## config.mk

```make
export PLATFORM = ihp-sg13g2
export DESIGN_NAME = bus_rr_arbiter_flat
export DESIGN_NICKNAME = d
export VERILOG_FILES = /design/src/rtl/bus_rr_arbiter_pkg.sv /design/src/rtl/bus_rr_arbiter_if.sv /design/src/rtl/bus_rr_arbiter_picker.sv /design/src/rtl/bus_rr_arbiter.sv /design/src/flat_wrapper.sv
export SDC_FILE = /design/constraint.sdc
export NUM_CORES = 1
export LEC_CHECK = 0
export BUFFER_PORTS_ARGS = -buffer_cell sg13g2_buf_2
export CAP_MARGIN = 20
export CORE_MARGIN = 22
export CORE_UTILIZATION = 40
export CTS_BUF_LIST = sg13g2_buf_4 sg13g2_buf_8
export CTS_CLUSTER_DIAMETER = 120
export DETAILED_ROUTE_END_ITERATION = 16
export PLACE_DENSITY = 0.92
export SYNTH_ARGS = -nofsm -noshare
export SYNTH_HDL_FRONTEND = slang
export SYNTH_SLANG_ARGS = --single-unit
```

## constraint.sdc

```tcl
create_clock -name clk_i -period 3.1 [get_ports clk_i]
set_input_delay 0.155 -clock clk_i [delete_from_list [all_inputs] [get_ports clk_i]]
set_output_delay 0.155 -clock clk_i [all_outputs]
set_load 0.05 [all_outputs]
```

## src/rtl/bus_rr_arbiter_pkg.sv

```systemverilog
// Shared types and sizing helpers for the round-robin bus front-end arbiter.
package bus_arb_pkg;

  typedef enum logic [1:0] {
    IDLE  = 2'd0,
    REQ   = 2'd1,
    WAIT  = 2'd2,
    DRAIN = 2'd3
  } bus_arb_state_e;

  // Index width for n items, never narrower than one bit.
  function automatic int unsigned sel_width(input int unsigned n);
    return ($clog2(n) < 1) ? 1 : $clog2(n);
  endfunction

endpackage

```

## src/rtl/bus_rr_arbiter_if.sv

```systemverilog
// Host-side and bus-side handshake bundle of the round-robin arbiter.
interface bus_rr_arbiter_if #(
  parameter int unsigned NrHosts      = 2,
  parameter int unsigned DataWidth    = 32,
  parameter int unsigned AddressWidth = 32
);
  localparam int unsigned BeW = DataWidth / 8;

  logic [NrHosts-1:0]                   host_req_i;
  logic [NrHosts-1:0]                   host_gnt_o;
  logic [NrHosts-1:0][AddressWidth-1:0] host_addr_i;
  logic [NrHosts-1:0]                   host_we_i;
  logic [NrHosts-1:0][BeW-1:0]          host_be_i;
  logic [NrHosts-1:0][DataWidth-1:0]    host_wdata_i;
  logic [NrHosts-1:0]                   host_rvalid_o;
  logic [NrHosts-1:0][DataWidth-1:0]    host_rdata_o;
  logic [NrHosts-1:0]                   host_err_o;

  logic                    m_req_o;
  logic                    m_gnt_i;
  logic [AddressWidth-1:0] m_addr_o;
  logic                    m_we_o;
  logic [BeW-1:0]          m_be_o;
  logic [DataWidth-1:0]    m_wdata_o;
  logic                    m_rvalid_i;
  logic [DataWidth-1:0]    m_rdata_i;
  logic                    m_err_i;

  // Arbiter view.
  modport slave (
    input  host_req_i, host_addr_i, host_we_i, host_be_i, host_wdata_i,
    output host_gnt_o, host_rvalid_o, host_rdata_o, host_err_o,
    output m_req_o, m_addr_o, m_we_o, m_be_o, m_wdata_o,
    input  m_gnt_i, m_rvalid_i, m_rdata_i, m_err_i
  );

  // Environment view: the masters plus the downstream bus.
  modport master (
    output host_req_i, host_addr_i, host_we_i, host_be_i, host_wdata_i,
    input  host_gnt_o, host_rvalid_o, host_rdata_o, host_err_o,
    input  m_req_o, m_addr_o, m_we_o, m_be_o, m_wdata_o,
    output m_gnt_i, m_rvalid_i, m_rdata_i, m_err_i
  );

endinterface

```

## src/rtl/bus_rr_arbiter_picker.sv

```systemverilog
// Combinational rotating-priority picker: first request at or after ptr+1, wrapping.
module bus_rr_picker #(
  parameter  int unsigned NrHosts = 2,
  localparam int unsigned SelW    = bus_arb_pkg::sel_width(NrHosts)
) (
  input  logic [NrHosts-1:0] req_i,
  input  logic [SelW-1:0]    ptr_i,
  output logic               valid_o,
  output logic [SelW-1:0]    idx_o
);

  int unsigned      cand;
  logic [SelW-1:0]  cand_idx;

  always_comb begin
    valid_o  = 1'b0;
    idx_o    = '0;
    cand     = 0;
    cand_idx = '0;
    for (int unsigned i = 0; i < NrHosts; i++) begin
      cand     = (32'(ptr_i) + 32'd1 + i) % NrHosts;
      cand_idx = SelW'(cand);
      if (!valid_o && req_i[cand_idx]) begin
        valid_o = 1'b1;
        idx_o   = cand_idx;
      end
    end
  end

endmodule

```

## src/rtl/bus_rr_arbiter.sv

```systemverilog
// Round-robin front end for a single-outstanding bus host port, with a
// response watchdog that turns a silent device into an error response.
module bus_rr_arbiter
  import bus_arb_pkg::*;
#(
  parameter  int unsigned NrHosts       = 2,
  parameter  int unsigned DataWidth     = 32,
  parameter  int unsigned AddressWidth  = 32,
  parameter  int unsigned TimeoutCycles = 1024,
  localparam int unsigned SelW          = sel_width(NrHosts)
) (
  input  logic            clk_i,
  input  logic            rst_i,
  bus_rr_arbiter_if.slave bus_if,
  output logic            busy_o,
  output logic            timeout_o,
  output logic [SelW-1:0] sel_o
);

  localparam int unsigned     CntW    = sel_width(TimeoutCycles + 1);
  localparam bit              WdogEn  = (TimeoutCycles != 0);
  localparam logic [CntW-1:0] CntLast = CntW'((TimeoutCycles == 0) ? 0 : TimeoutCycles - 1);

  bus_arb_state_e  state_q, state_d;
  logic [SelW-1:0] sel_q, sel_d;
  logic [SelW-1:0] rr_q, rr_d;
  logic [CntW-1:0] cnt_q, cnt_d;

  logic            pick_valid;
  logic [SelW-1:0] pick_idx;

  bus_rr_picker #(
    .NrHosts(NrHosts)
  ) u_picker (
    .req_i  (bus_if.host_req_i),
    .ptr_i  (rr_q),
    .valid_o(pick_valid),
    .idx_o  (pick_idx)
  );

  // rr_q starts at the last host so host 0 wins the first arbitration.
  always_ff @(posedge clk_i or posedge rst_i) begin
    if (rst_i) begin
      state_q <= IDLE;
      sel_q   <= '0;
      rr_q    <= SelW'(NrHosts - 1);
      cnt_q   <= '0;
    end else begin
      state_q <= state_d;
      sel_q   <= sel_d;
      rr_q    <= rr_d;
      cnt_q   <= cnt_d;
    end
  end

  always_comb begin
    state_d              = state_q;
    sel_d                = sel_q;
    rr_d                 = rr_q;
    cnt_d                = cnt_q;
    timeout_o            = 1'b0;
    bus_if.host_gnt_o    = '0;
    bus_if.host_rvalid_o = '0;
    bus_if.host_rdata_o  = '0;
    bus_if.host_err_o    = '0;
    bus_if.m_req_o       = 1'b0;
    bus_if.m_addr_o      = '0;
    bus_if.m_we_o        = 1'b0;
    bus_if.m_be_o        = '0;
    bus_if.m_wdata_o     = '0;

    unique case (state_q)
      IDLE: begin
        if (pick_valid) begin
          sel_d   = pick_idx;
          state_d = REQ;
        end
      end

      // A withdrawn request abandons the slot without moving the pointer.
      REQ: begin
        bus_if.m_req_o   = bus_if.host_req_i[sel_q];
        bus_if.m_addr_o  = bus_if.host_addr_i[sel_q];
        bus_if.m_we_o    = bus_if.host_we_i[sel_q];
        bus_if.m_be_o    = bus_if.host_be_i[sel_q];
        bus_if.m_wdata_o = bus_if.host_wdata_i[sel_q];
        if (!bus_if.host_req_i[sel_q]) begin
          state_d = IDLE;
        end else if (bus_if.m_gnt_i) begin
          bus_if.host_gnt_o[sel_q] = 1'b1;
          rr_d    = sel_q;
          cnt_d   = '0;
          state_d = WAIT;
        end
      end

      // A real response always beats a coincident watchdog expiry.
      WAIT: begin
        if (bus_if.m_rvalid_i) begin
          bus_if.host_rvalid_o[sel_q] = 1'b1;
          bus_if.host_rdata_o[sel_q]  = bus_if.m_rdata_i;
          bus_if.host_err_o[sel_q]    = bus_if.m_err_i;
          state_d = IDLE;
        end else begin
          if (cnt_q != '1) cnt_d = cnt_q + CntW'(1);
          if (WdogEn && (cnt_q == CntLast)) begin
            bus_if.host_rvalid_o[sel_q] = 1'b1;
            bus_if.host_err_o[sel_q]    = 1'b1;
            timeout_o = 1'b1;
            state_d   = DRAIN;
          end
        end
      end

      // The abandoned response is swallowed so the bus sees exactly one per grant.
      DRAIN: begin
        if (bus_if.m_rvalid_i) state_d = IDLE;
      end

      default: state_d = IDLE;
    endcase
  end

  assign busy_o = (state_q != IDLE);
  assign sel_o  = sel_q;

endmodule

```

## src/flat_wrapper.sv

```systemverilog
// flat-port wrapper written by rule: the top's interface ports become plain ports
module bus_rr_arbiter_flat import bus_arb_pkg::*;
#(
  parameter  int unsigned NrHosts       = 2,
  parameter  int unsigned DataWidth     = 32,
  parameter  int unsigned AddressWidth  = 32,
  parameter  int unsigned TimeoutCycles = 1024,
  localparam int unsigned SelW          = sel_width(NrHosts)
)
  (clk_i, rst_i, busy_o, timeout_o, sel_o, bus_if_host_req_i, bus_if_host_addr_i, bus_if_host_we_i, bus_if_host_be_i, bus_if_host_wdata_i, bus_if_host_gnt_o, bus_if_host_rvalid_o, bus_if_host_rdata_o, bus_if_host_err_o, bus_if_m_req_o, bus_if_m_addr_o, bus_if_m_we_o, bus_if_m_be_o, bus_if_m_wdata_o, bus_if_m_gnt_i, bus_if_m_rvalid_i, bus_if_m_rdata_i, bus_if_m_err_i);
  bus_rr_arbiter_if #(.NrHosts(NrHosts), .DataWidth(DataWidth), .AddressWidth(AddressWidth)) bus_if_i ();
  input  logic clk_i;
  input  logic rst_i;
  output logic busy_o;
  output logic timeout_o;
  output logic [SelW-1:0] sel_o;
  input wire logic [$bits(bus_if_i.host_req_i)-1:0] bus_if_host_req_i;
  input wire logic [$bits(bus_if_i.host_addr_i)-1:0] bus_if_host_addr_i;
  input wire logic [$bits(bus_if_i.host_we_i)-1:0] bus_if_host_we_i;
  input wire logic [$bits(bus_if_i.host_be_i)-1:0] bus_if_host_be_i;
  input wire logic [$bits(bus_if_i.host_wdata_i)-1:0] bus_if_host_wdata_i;
  output wire logic [$bits(bus_if_i.host_gnt_o)-1:0] bus_if_host_gnt_o;
  output wire logic [$bits(bus_if_i.host_rvalid_o)-1:0] bus_if_host_rvalid_o;
  output wire logic [$bits(bus_if_i.host_rdata_o)-1:0] bus_if_host_rdata_o;
  output wire logic [$bits(bus_if_i.host_err_o)-1:0] bus_if_host_err_o;
  output wire logic [$bits(bus_if_i.m_req_o)-1:0] bus_if_m_req_o;
  output wire logic [$bits(bus_if_i.m_addr_o)-1:0] bus_if_m_addr_o;
  output wire logic [$bits(bus_if_i.m_we_o)-1:0] bus_if_m_we_o;
  output wire logic [$bits(bus_if_i.m_be_o)-1:0] bus_if_m_be_o;
  output wire logic [$bits(bus_if_i.m_wdata_o)-1:0] bus_if_m_wdata_o;
  input wire logic [$bits(bus_if_i.m_gnt_i)-1:0] bus_if_m_gnt_i;
  input wire logic [$bits(bus_if_i.m_rvalid_i)-1:0] bus_if_m_rvalid_i;
  input wire logic [$bits(bus_if_i.m_rdata_i)-1:0] bus_if_m_rdata_i;
  input wire logic [$bits(bus_if_i.m_err_i)-1:0] bus_if_m_err_i;
  assign bus_if_i.host_req_i = bus_if_host_req_i;
  assign bus_if_i.host_addr_i = bus_if_host_addr_i;
  assign bus_if_i.host_we_i = bus_if_host_we_i;
  assign bus_if_i.host_be_i = bus_if_host_be_i;
  assign bus_if_i.host_wdata_i = bus_if_host_wdata_i;
  assign bus_if_host_gnt_o = bus_if_i.host_gnt_o;
  assign bus_if_host_rvalid_o = bus_if_i.host_rvalid_o;
  assign bus_if_host_rdata_o = bus_if_i.host_rdata_o;
  assign bus_if_host_err_o = bus_if_i.host_err_o;
  assign bus_if_m_req_o = bus_if_i.m_req_o;
  assign bus_if_m_addr_o = bus_if_i.m_addr_o;
  assign bus_if_m_we_o = bus_if_i.m_we_o;
  assign bus_if_m_be_o = bus_if_i.m_be_o;
  assign bus_if_m_wdata_o = bus_if_i.m_wdata_o;
  assign bus_if_i.m_gnt_i = bus_if_m_gnt_i;
  assign bus_if_i.m_rvalid_i = bus_if_m_rvalid_i;
  assign bus_if_i.m_rdata_i = bus_if_m_rdata_i;
  assign bus_if_i.m_err_i = bus_if_m_err_i;
  bus_rr_arbiter #(.NrHosts(NrHosts), .DataWidth(DataWidth), .AddressWidth(AddressWidth), .TimeoutCycles(TimeoutCycles)) u_core (.clk_i(clk_i), .rst_i(rst_i), .bus_if(bus_if_i), .busy_o(busy_o), .timeout_o(timeout_o), .sel_o(sel_o));
endmodule
```

==> run metrics, run 1 <==
outcome=complete, no violations; post-synthesis instance area=4490 um^2; IR drop worst, VDD=0.0112 V; shortest clock period the worst path allows after layout=between 1500 and 2000 ps; Std-Cell Rows=27; Max Buffers Root-to-Sink=2; insertion delay of the later-clocked pin in the worst-skew pair=180 ps; CTS root buffer=sg13g2_buf_4; NumNets Final=969; crit-path max FO=8; CP Class=register to primary output; number of input and output port buffers inserted=319; largest net degree at the start of global routing=9; largest cells by area after synthesis=sg13g2_nand2_1, sg13g2_dfrbpq_1, sg13g2_a21oi_1; Routed Wire Length=23800 um; synthesized area divided by synthesized cell count=9.79 um^2; reg-to-reg startpoint=u_core.cnt_q[0]; leading post-synthesis cells by instance count=sg13g2_nand2_1, sg13g2_a21oi_1, sg13g2_nor2_1; vias in the first global route=4070; initial DRC count=between 200 and 300; cell-by-cell trace of the critical path=nor2b_1 > buf_1 > buf_1 > buf_1 > buf_1 > nand2_1 > nor2_1 > buf_2; number of standard cells in the layout, taps in and fillers out=between 700 and 800; first-pass GRT wire length=approximately 33000 um; area growth from synthesis to layout=64.2%; final-report max-slew violation count=0; vias after detailed routing=4453; slowest library cell on the worst path=sg13g2_dfrbpq_1; DRC errors left=0; data arrival time of the critical path=approximately 1700 ps; final setup fails=0; hold path startpoint=bus_if_host_req_i[1]; cell depth of the worst flop-to-flop path=4; most used standard cell by instance count after synthesis=sg13g2_nand2_1; Warnings, synthesis=1; Slowest Stage Delay on Critical Path=240 ps; Via density=5.63; IO Pins=320; tap cell count=0; Min-Delay Endpoint=u_core.sel_o; total clock buffers created by CTS=5; final antenna-violating net count=0; syn nets=~640; register clock-pin slew on the reported worst setup and hold paths=around 30 ps; antenna violations before repair=0; final sum of negative setup slack=0 ps; wire length per cell after detailed routing=30.1 um; relative slew slack=87.3%; Final Skew=1.74 ps; Initial Utilization=41.7%; most instantiated flip-flop cell in the synthesis netlist=sg13g2_dfrbpq_1; share of final-layout standard cells stronger than drive strength 1=between 40 and 50%; register area share after synthesis=between 10% and 20%; standby leakage power=256 nW; Startpoint Class=register; number of distinct library cell variants in the gate-level netlist after synthesis=29; Pre-Repair DR Iteration Count=4; fin crit share=roughly 58%; Worst path most repeated cell=sg13g2_buf_1; maximum clock frequency=0.555 GHz; number of failing hold endpoints at the final stage=0; Placed Instances=785; power density over the cells=approximately 330 nW/um^2; global route total overflow=0; post-synthesis cell count=about 460; kind of capture point of the worst setup path=primary output; clock tree from TritonCTS=done; DIE HEIGHT=150 um; All-Layer GR Usage=around 14%; Max H-tree Level=2; placeable core region=10800 um^2; count of antenna diodes in the layout=0; CTS sink cnt=15; unrepaired setup endpoints after global routing=no; horizontal die dimension=150 um; Hold Path Cell Cnt=3; post-CTS setup-driven buffer insertion count=0; actual slew at the worst max-slew pin=~320 ps; cts repair resizes=0; hold-fix buffer count after cts=0; register bit count reported by yosys=15; number of max-fanout violations in the final report=0; GPL Wtd Cong=0.659; area leader, netlist=sg13g2_nand2_1; critical path required time=2940 ps; number of max-cap violations=0; HPWL after detailed placement=21700 um; share of the synthesized area in the top cell type=~29%; area of the die=approximately 23000 um^2; type of the worst min-delay path=input pin to register; reg2reg end=u_core.cnt_q[5]; setup slack on the worst flop-to-flop path=~1700 ps
## final cells by class
type                    count  area, um^2
clock buffers               5        72.6
fillers                   628        3400
flip-flops and latches     15         735
repair buffers            371        3270
clock inverters             1        5.44
inverters                   5        27.2
multi-input cells         394        3270
## through the flow
stage / worst slack, ps / instance area, um^2 / util [%] / hold WS [ps] / power, mW
global route: 1130 / 7380 / 68.5 / 170 / 2.58
floorplan: 1680 / 4490 / - / 266 / 1.75
detailed placement: 1500 / 7300 / 67.7 / 311 / 2.32
CTS: 1290 / 7380 / 68.5 / 169 / 2.43
global placement: 1600 / 7300 / 67.7 / 302 / 2.28
finish: 1300 / 7380 / 68.5 / 171 / 2.44
## worst max-delay path: cells and delay by family (launching register included)
| kind | cells | cell delay (ps) |
|---|---|---|
| AND/OR/NAND/NOR | 3 | 410 |
| flip-flops | 1 | 240 |
| buffers and inverters | 5 | 820 |
## power by group
part / total (mW) / internal, mW / switching [mW]
Combinational: 1.95 / 0.521 / 1.43
Clock: 0.105 / 0.0599 / 0.0448
Sequential: 0.388 / 0.342 / 0.0462
## state kept, by name (all words and copies together) (netlist names)
name	count
u_core.cnt_q	11
u_core.sel_o	1
u_core.rr_q	1
u_core.state_q	2
## worst max-delay path by stage
| stage | startpoint | to | depth (start not counted) |
|---|---|---|---|
| 6_report | u_core.state_q[1] | bus_if_host_rdata_o[40] | 8 |
| 3_3_place_gp | u_core.state_q[1] | bus_if_host_rdata_o[2] | 8 |
| 4_1_cts | u_core.state_q[1] | bus_if_host_rdata_o[40] | 8 |
| 2_1_floorplan | u_core.cnt_q[0] | bus_if_host_rvalid_o[0] | 6 |
| 3_5_place_dp | u_core.state_q[1] | bus_if_host_rdata_o[40] | 8 |
| 5_1_grt | u_core.state_q[1] | bus_if_host_rdata_o[6] | 8 |
## cell usage in the layout, fill, tap and decap left out, types with 5 or more instances in the layout
cell type        synthesis  routed
sg13g2_inv_1             5       6
sg13g2_a21oi_1          71      71
sg13g2_and2_1            7       7
sg13g2_o21ai_1           9       9
sg13g2_buf_1            29      52
sg13g2_buf_2             6     319
sg13g2_nand2_1         182     182
sg13g2_a21o_1            9       9
sg13g2_nand2b_1          6       6
sg13g2_nor2_1           68      68
sg13g2_buf_4             4       5
sg13g2_nand3_1           8       8
sg13g2_dfrbpq_1         15      15
sg13g2_nor2b_1           5       5
## cells by family (layout without fill, tap and decap cells)
logic type / after synthesis / count (layout) / share of synthesized area [%]
simple gates: 296 / 296 / 50.8
compound gates: 92 / 92 / 19.4
buf+inv: 50 / 382 / 10.9
flops: 15 / 15 / 16.4
mux: 5 / 5 / 2.14
xor+xnor: 1 / 1 / 0.323
## routing by layer
metal | part of all wire [%] | track usage, % | wire length [um] | vias to the layer above
Metal2 | 49 | 36.3 | 11600 | 2069
Metal3 | 44 | 20.4 | 10500 | 232
Metal1 | - | - | - | 2148
Metal5 | 0.21 | 0.0969 | 51 | -
Metal4 | 7.1 | 0.819 | 1680 | 4
Note: power is estimated with default switching activity, not from simulation.
==> inputs of run 2 (changes only) <==
- ABC_AREA: not set -> 1
- CORE_UTILIZATION: 40 -> 38
- PLACE_DENSITY: 0.92 -> 0.89
- clock period: 3.1 -> 1.8 ns (I/O delays scaled with it)
==> run 2 against run 1 <==
Effect of this change: flip-flop and latch count is the same; sequential power up 52%; sequential share of layout area is 0.26 points lower; synthesized cell count is 5.0% higher; clock skew increased by 2.8 ps; clock-buffer cell count unchanged; critical path type unchanged; largest cell class unchanged.
==> run metrics, run 2 <==
sum of Metal3 wire segment lengths after detailed routing=8850 um; Routed Metal2 length=about 13000 um; Filler cells=roughly 650; global route total overflow=0; leading post-synthesis cells by instance count=sg13g2_nand2_1, sg13g2_a21oi_1, sg13g2_nor3_1; share of final-layout standard cells stronger than drive strength 1=39.9%; vias in the first global route=4098; register area share after synthesis=16.8%; worst hold slack=117 ps; cell-by-cell trace of the critical path=nand2_2 > nor3_2 > nand4_1 > nor3_2 > nand2_2 > inv_1 > nand2_2 > a21oi_1 > nand2_1 > nor2_1 > buf_4; number of max-cap violations=0; Power, Total=between 4 and 5 mW; IR drop worst, VDD=0.0209 V; number of failing hold endpoints at the final stage=0; Routed Wire Length=22900 um; area growth from synthesis to layout=72.8%; final antenna-violating net count=0; insertion delay of the later-clocked pin in the worst-skew pair=180 ps; multi-input combinational cell area=3080 um^2; area leader, netlist=sg13g2_nand2_1; initial DRC count=301; CTS root buffer=sg13g2_buf_4; Startpoint Class=register; Max Buffers Root-to-Sink=2; standby leakage power=279 nW; synthesized area divided by synthesized cell count=9.10 um^2; GPL Wtd Cong=0.659; tap cell count=0; Warnings, synthesis=1; NumNets Final=1011; final setup fails=0; kind of capture point of the worst setup path=primary output; Pre-Repair DR Iteration Count=4; Largest regs=u_core.cnt_q (11), u_core.state_q (2); antenna violations before repair=0; CTS sink cnt=15; first-pass GRT wire length=32500 um; share of the synthesized area in the top cell type=29.3%; most used standard cell by instance count after synthesis=sg13g2_nand2_1; relative slew slack=91.1%; register bit count reported by yosys=15; fin crit share=93.5%; Slowest Stage Delay on Critical Path=220 ps; area of the die=between 20000 and 25000 um^2; CP Class=register to primary output; post-synthesis instance area=4390 um^2; number of max-fanout violations in the final report=0; crit-path max FO=6; HPWL after detailed placement=20600 um; count of antenna diodes in the layout=0; post-synthesis cell count=just under 500; IO Pins=320; register clock-pin slew on the reported worst setup and hold paths=40 ps; actual slew at the worst max-slew pin=223 ps; DRC errors left=0; clock tree from TritonCTS=done; Top reg by flops=u_core.cnt_q; All-Layer GR Usage=12.9%; type of the worst min-delay path=input pin to register; outcome=complete, no violations; wire length per cell after detailed routing=27.5 um; maximum clock frequency=0.594 GHz; data arrival time of the critical path=1590 ps; power density over the cells=538 nW/um^2; critical path required time=1710 ps; vias after detailed routing=4648; placeable core region=between 10000 and 15000 um^2; DIE HEIGHT=151 um; Std-Cell Rows=28; syn nets=659; leading cell type in the layout, fill and taps excluded=sg13g2_buf_2; Final Skew=4.57 ps; largest cells by area after synthesis=sg13g2_nand2_1, sg13g2_dfrbpq_1, sg13g2_a21oi_1; footprint of the flip-flops and latches=735 um^2; slowest library cell on the worst path=sg13g2_dfrbpq_1; uppermost layer routed=Metal4; Worst path most repeated cell=sg13g2_nand2_2; number of input and output port buffers inserted=319; final sum of negative setup slack=0 ps; Max H-tree Level=2; total clock buffers created by CTS=5; most instantiated flip-flop cell in the synthesis netlist=sg13g2_dfrbpq_1; final core area utilization=around 67%; shortest clock period the worst path allows after layout=1680 ps; horizontal die dimension=151 um; flip-flop count of the largest register after layout=11; leading cell types in the layout, fill and taps excluded=sg13g2_buf_2, sg13g2_nand2_1, sg13g2_a21oi_1; Via density=5.58; hold-fix buffer count after cts=0; Metal4 Routed Length=1290 um; Initial Utilization=between 30% and 40%; number of distinct library cell variants in the gate-level netlist after synthesis=18; final-report max-slew violation count=0; largest net degree at the start of global routing=9
run 2: cell types whose count changed after synthesis, moves of 6 or more:
cell | previous run | this run
sg13g2_nor3_1 | 4 | 73
sg13g2_nand3_1 | 8 | 14
sg13g2_and2_1 | 7 | 0
sg13g2_nor2_1 | 68 | 20
sg13g2_a21o_1 | 9 | 1
sg13g2_buf_8 | 6 | 0
sg13g2_buf_1 | 29 | 39
sg13g2_inv_1 | 5 | 53
sg13g2_o21ai_1 | 9 | 2
run 2: path summary, 6_finish.rpt:
check                                startpoint                    to  slack (ps)  cells after the start
max in group asynchronous                 rst_i       u_core.cnt_q[8]        1220                      3
max reg2reg                     u_core.cnt_q[0]       u_core.cnt_q[2]         260                     10
max                             u_core.cnt_q[0]  bus_if_host_err_o[1]         120                     11
min                        bus_if_host_req_i[1]          u_core.sel_o         120                      3
min reg2reg                     u_core.cnt_q[3]       u_core.cnt_q[3]         300                      2
min in group asynchronous                 rst_i       u_core.cnt_q[0]         290                      2
run 2: worst max-delay path: cells and delay by family, from the launching register on:
family | cells | cell delay (ps)
compound gates | 1 | 100
buf+inv | 2 | 220
flops | 1 | 220
simple gates | 8 | 860
run 2: power by group:
group	switching, mW	total (mW)	internal [mW]
sequential	0.0388	0.588	0.550
combinational	2.45	3.31	0.853
clock	0.0763	0.180	0.103
total	2.57	4.08	1.51
run 2: repair_timing:
action / CTS / global route
resized for setup: 0 / 5
endpoints found under the hold margin: 0 / 0
setup endpoints to repair: 2 / 4
pin swaps: 2 / 3
setup buffers: 2 / 5
run 2: layer usage:
layer	track usage, %	vias to the layer above
Metal5	0	-
Metal4	0.277	0
Metal1	-	2259
Metal3	17.5	221
Metal2	36.1	2168
run 2: cells by family after synthesis:
family                 count (synthesis)  synth area share (%)
and+or+nand+nor                      295                  53.5
buffers and inverters                 93                  13.2
AOI/OAI and AO/OA                     79                  16.5
DFF                                   15                  16.8
run 2: metrics by stage:
| step | instance area, um^2 | std cells | worst slack (ps) |
|---|---|---|---|
| global placement | 7420 | 820 | 261 |
| global route | 7580 | 833 | -14.1 |
| floorplan | 4390 | 482 | 129 |
| finish | 7580 | 833 | 117 |
| CTS | 7510 | 828 | 60.9 |
| detailed placement | 7420 | 820 | 160 |
run 2: area by class of cell:
class | count | share of cell area, %
clock inverter | 1 | 0.0718
sequential | 15 | 9.70
inverter | 53 | 3.81
timing repair buffer | 385 | 44.9
multi-input combinational | 374 | 40.6
clock buffer | 5 | 0.958
==> inputs of run 3 (changes only) <==
- CTS_BUF_LIST: sg13g2_buf_4 sg13g2_buf_8 -> not set
- SYNTH_HIERARCHICAL: not set -> 1
==> run 3 against run 2 <==
Effect of this change: flip-flop and latch count unchanged; non-clock buffer count decreased by 3; global-route usage decreased by 0.45 points; first-iteration DRC count increased by 12%; worst setup slack got worse by 27 ps; worst hold slack got worse by 23 ps; synthesized area increased by 1.4%; sequential share of layout area about the same; core utilization decreased by 0.75 points; routed wire length decreased by 1.3%; final area decreased by 0.24%; clock power about the same.
==> run metrics, run 3 <==
CTS sink cnt=15; vias after detailed routing=4522; final setup fails=0; leading post-synthesis cells by instance count=sg13g2_inv_1, sg13g2_o21ai_1, sg13g2_a21oi_1; NumNets Final=1010; share of final-layout standard cells stronger than drive strength 1=between 40 and 50%; Routed Wire Length=22600 um; kind of capture point of the worst setup path=primary output; clock tree from TritonCTS=done; crit-path max FO=5; Startpoint Class=register; relative slew slack=90.8%; sum of Metal3 wire segment lengths after detailed routing=10800 um; GPL Wtd Cong=0.704; post-synthesis cell count=485; hold path startpoint=bus_if_m_gnt_i; Max Buffers Root-to-Sink=2; type of the worst min-delay path=input pin to register; Initial Utilization=roughly 39%; post-synthesis instance area=4450 um^2; insertion delay of the later-clocked pin in the worst-skew pair=180 ps; antenna violations before repair=0; actual slew at the worst max-slew pin=231 ps; uppermost layer routed=Metal5; Via density=approximately 5.4; tap cell count=0; maximum clock frequency=0.585 GHz; number of distinct library cell variants in the gate-level netlist after synthesis=22; largest net degree at the start of global routing=9; DRC errors left=0; synthesized area divided by synthesized cell count=9.17 um^2; register clock-pin slew on the reported worst setup and hold paths=roughly 30 ps; data arrival time of the critical path=1620 ps; number of failing hold endpoints at the final stage=0; most used standard cell by instance count after synthesis=sg13g2_inv_1; count of antenna diodes in the layout=0; Metal4 Routed Length=1240 um; HPWL after detailed placement=20500 um; register area share after synthesis=approximately 17%; wire length per cell after detailed routing=27.2 um; standby leakage power=292 nW; area of the die=approximately 23000 um^2; fin crit share=95.0%; first-pass GRT wire length=31300 um; final sum of negative setup slack=0 ps; global route total overflow=0; DIE HEIGHT=152 um; Largest regs=u_core/cnt_q (11), u_core/state_q (2); critical path launch point=u_core/cnt_q[0]; CP Class=register to primary output; leading cell type in the layout, fill and taps excluded=sg13g2_buf_2; vias in the first global route=3968; Warnings, synthesis=5; Routed Metal2 length=10500 um; Final Skew=1.22 ps; final core area utilization=between 60 and 70%; Std-Cell Rows=28; area growth from synthesis to layout=69.9%; flip-flop count of the largest register after layout=11; number of input and output port buffers inserted=319; reg-to-reg startpoint=u_core/cnt_q[0]; Filler cells=632; share of the synthesized area in the top cell type=about 17%; most instantiated flip-flop cell in the synthesis netlist=sg13g2_dfrbpq_1; Top reg by flops=u_core/cnt_q; horizontal die dimension=152 um; final-report max-slew violation count=0; number of max-cap violations=0; Power, Total=~4.4 mW; Pre-Repair DR Iteration Count=5; All-Layer GR Usage=12.4%; critical path required time=~1700 ps; register bit count reported by yosys=15; IR drop worst, VDD=0.0140 V; power density over the cells=just under 600 nW/um^2; largest cells by area after synthesis=sg13g2_dfrbpq_1, sg13g2_o21ai_1, sg13g2_inv_1; total clock buffers created by CTS=5; hold-fix buffer count after cts=0; initial DRC count=~340; Max H-tree Level=2; CTS root buffer=sg13g2_buf_4; outcome=complete, no violations; leading cell types in the layout, fill and taps excluded=sg13g2_buf_2, sg13g2_inv_1, sg13g2_o21ai_1; IO Pins=320; placeable core region=11400 um^2; shortest clock period the worst path allows after layout=approximately 1700 ps; number of max-fanout violations in the final report=0; syn nets=662; final antenna-violating net count=0; area leader, netlist=sg13g2_dfrbpq_1
## run 3: changes by cell type after synthesis, sizes merged
cell | previous run | this run
nand3 | 14 | 2
inv | 53 | 133
buf | 40 | 41
a22oi | 1 | 2
nand2 | 181 | 29
and3 | 0 | 1
o21ai | 2 | 79
or2 | 1 | 0
a21oi | 75 | 77
nand3b | 1 | 0
nor4 | 0 | 1
nor2 | 20 | 26
## run 3: path summary, 6_finish.rpt
| kind | endpoint | slack [ps] | cells after the start |
|---|---|---|---|
| min | u_core/cnt_q[10] | 90 | 2 |
| min reg2reg | u_core/rr_q | 320 | 1 |
| max reg2reg | u_core/cnt_q[5] | 120 | 11 |
| max in group asynchronous | u_core/cnt_q[2] | 1220 | 3 |
| min in group asynchronous | u_core/sel_o | 300 | 2 |
| max | bus_if_host_err_o[1] | 90 | 10 |
## run 3: cell families after synthesis
logic type	synth area share, %
buf+inv	23.9
compound gates	32.7
simple gates	26.9
flops	16.5
## run 3: cell type report
class	instances	area, um^2	area share (%)
repair buffers	382	3360	44.5
multi-input cells	296	2650	35.1
flip-flops and latches	15	735	9.72
inverters	133	731	9.67
clock buffers	5	72.6	0.960
clock inverters	1	5.44	0.0720
## run 3: critical path: stages (launching register included)
cell and delay [ps]:
sg13g2_dfrbpq_1 220, sg13g2_nand2_2 80, sg13g2_nor3_2 140, sg13g2_nand4_1 140
sg13g2_buf_2 120, sg13g2_nor4_2 240, sg13g2_nand2_2 100, sg13g2_nor2_1 100
sg13g2_a21oi_1 80, sg13g2_nor2_1 70, sg13g2_buf_4 140
## run 3: repair_timing
action / 4_1_cts / 5_1_grt
setup buffers: 0 / 6
gates resized for setup: 0 / 1
setup endpoints to repair: 0 / 4
## run 3: where the power goes
part           switching (mW)  total, mW  internal, mW
clock                  0.0771      0.180         0.103
combinational            2.68       3.59         0.910
sequential             0.0445      0.590         0.546
total                    2.80       4.36          1.56
## run 3: through the flow
step	instances	hold slack, ps	instance area [um^2]	setup WS (ps)
after floorplan	485	169	4450	105
after global placement	820	271	7430	337
after detailed placement	820	285	7430	213
after CTS	826	93.4	7510	48.7
after global routing	832	86.1	7560	-67.4
final	832	93.8	7560	90.4
## run 3: routing by layer
metal / track usage [%] / vias up
Metal5: 0 / -
Metal2: 29.7 / 2102
Metal1: - / 2248
Metal4: 0.316 / 6
Metal3: 20.8 / 166
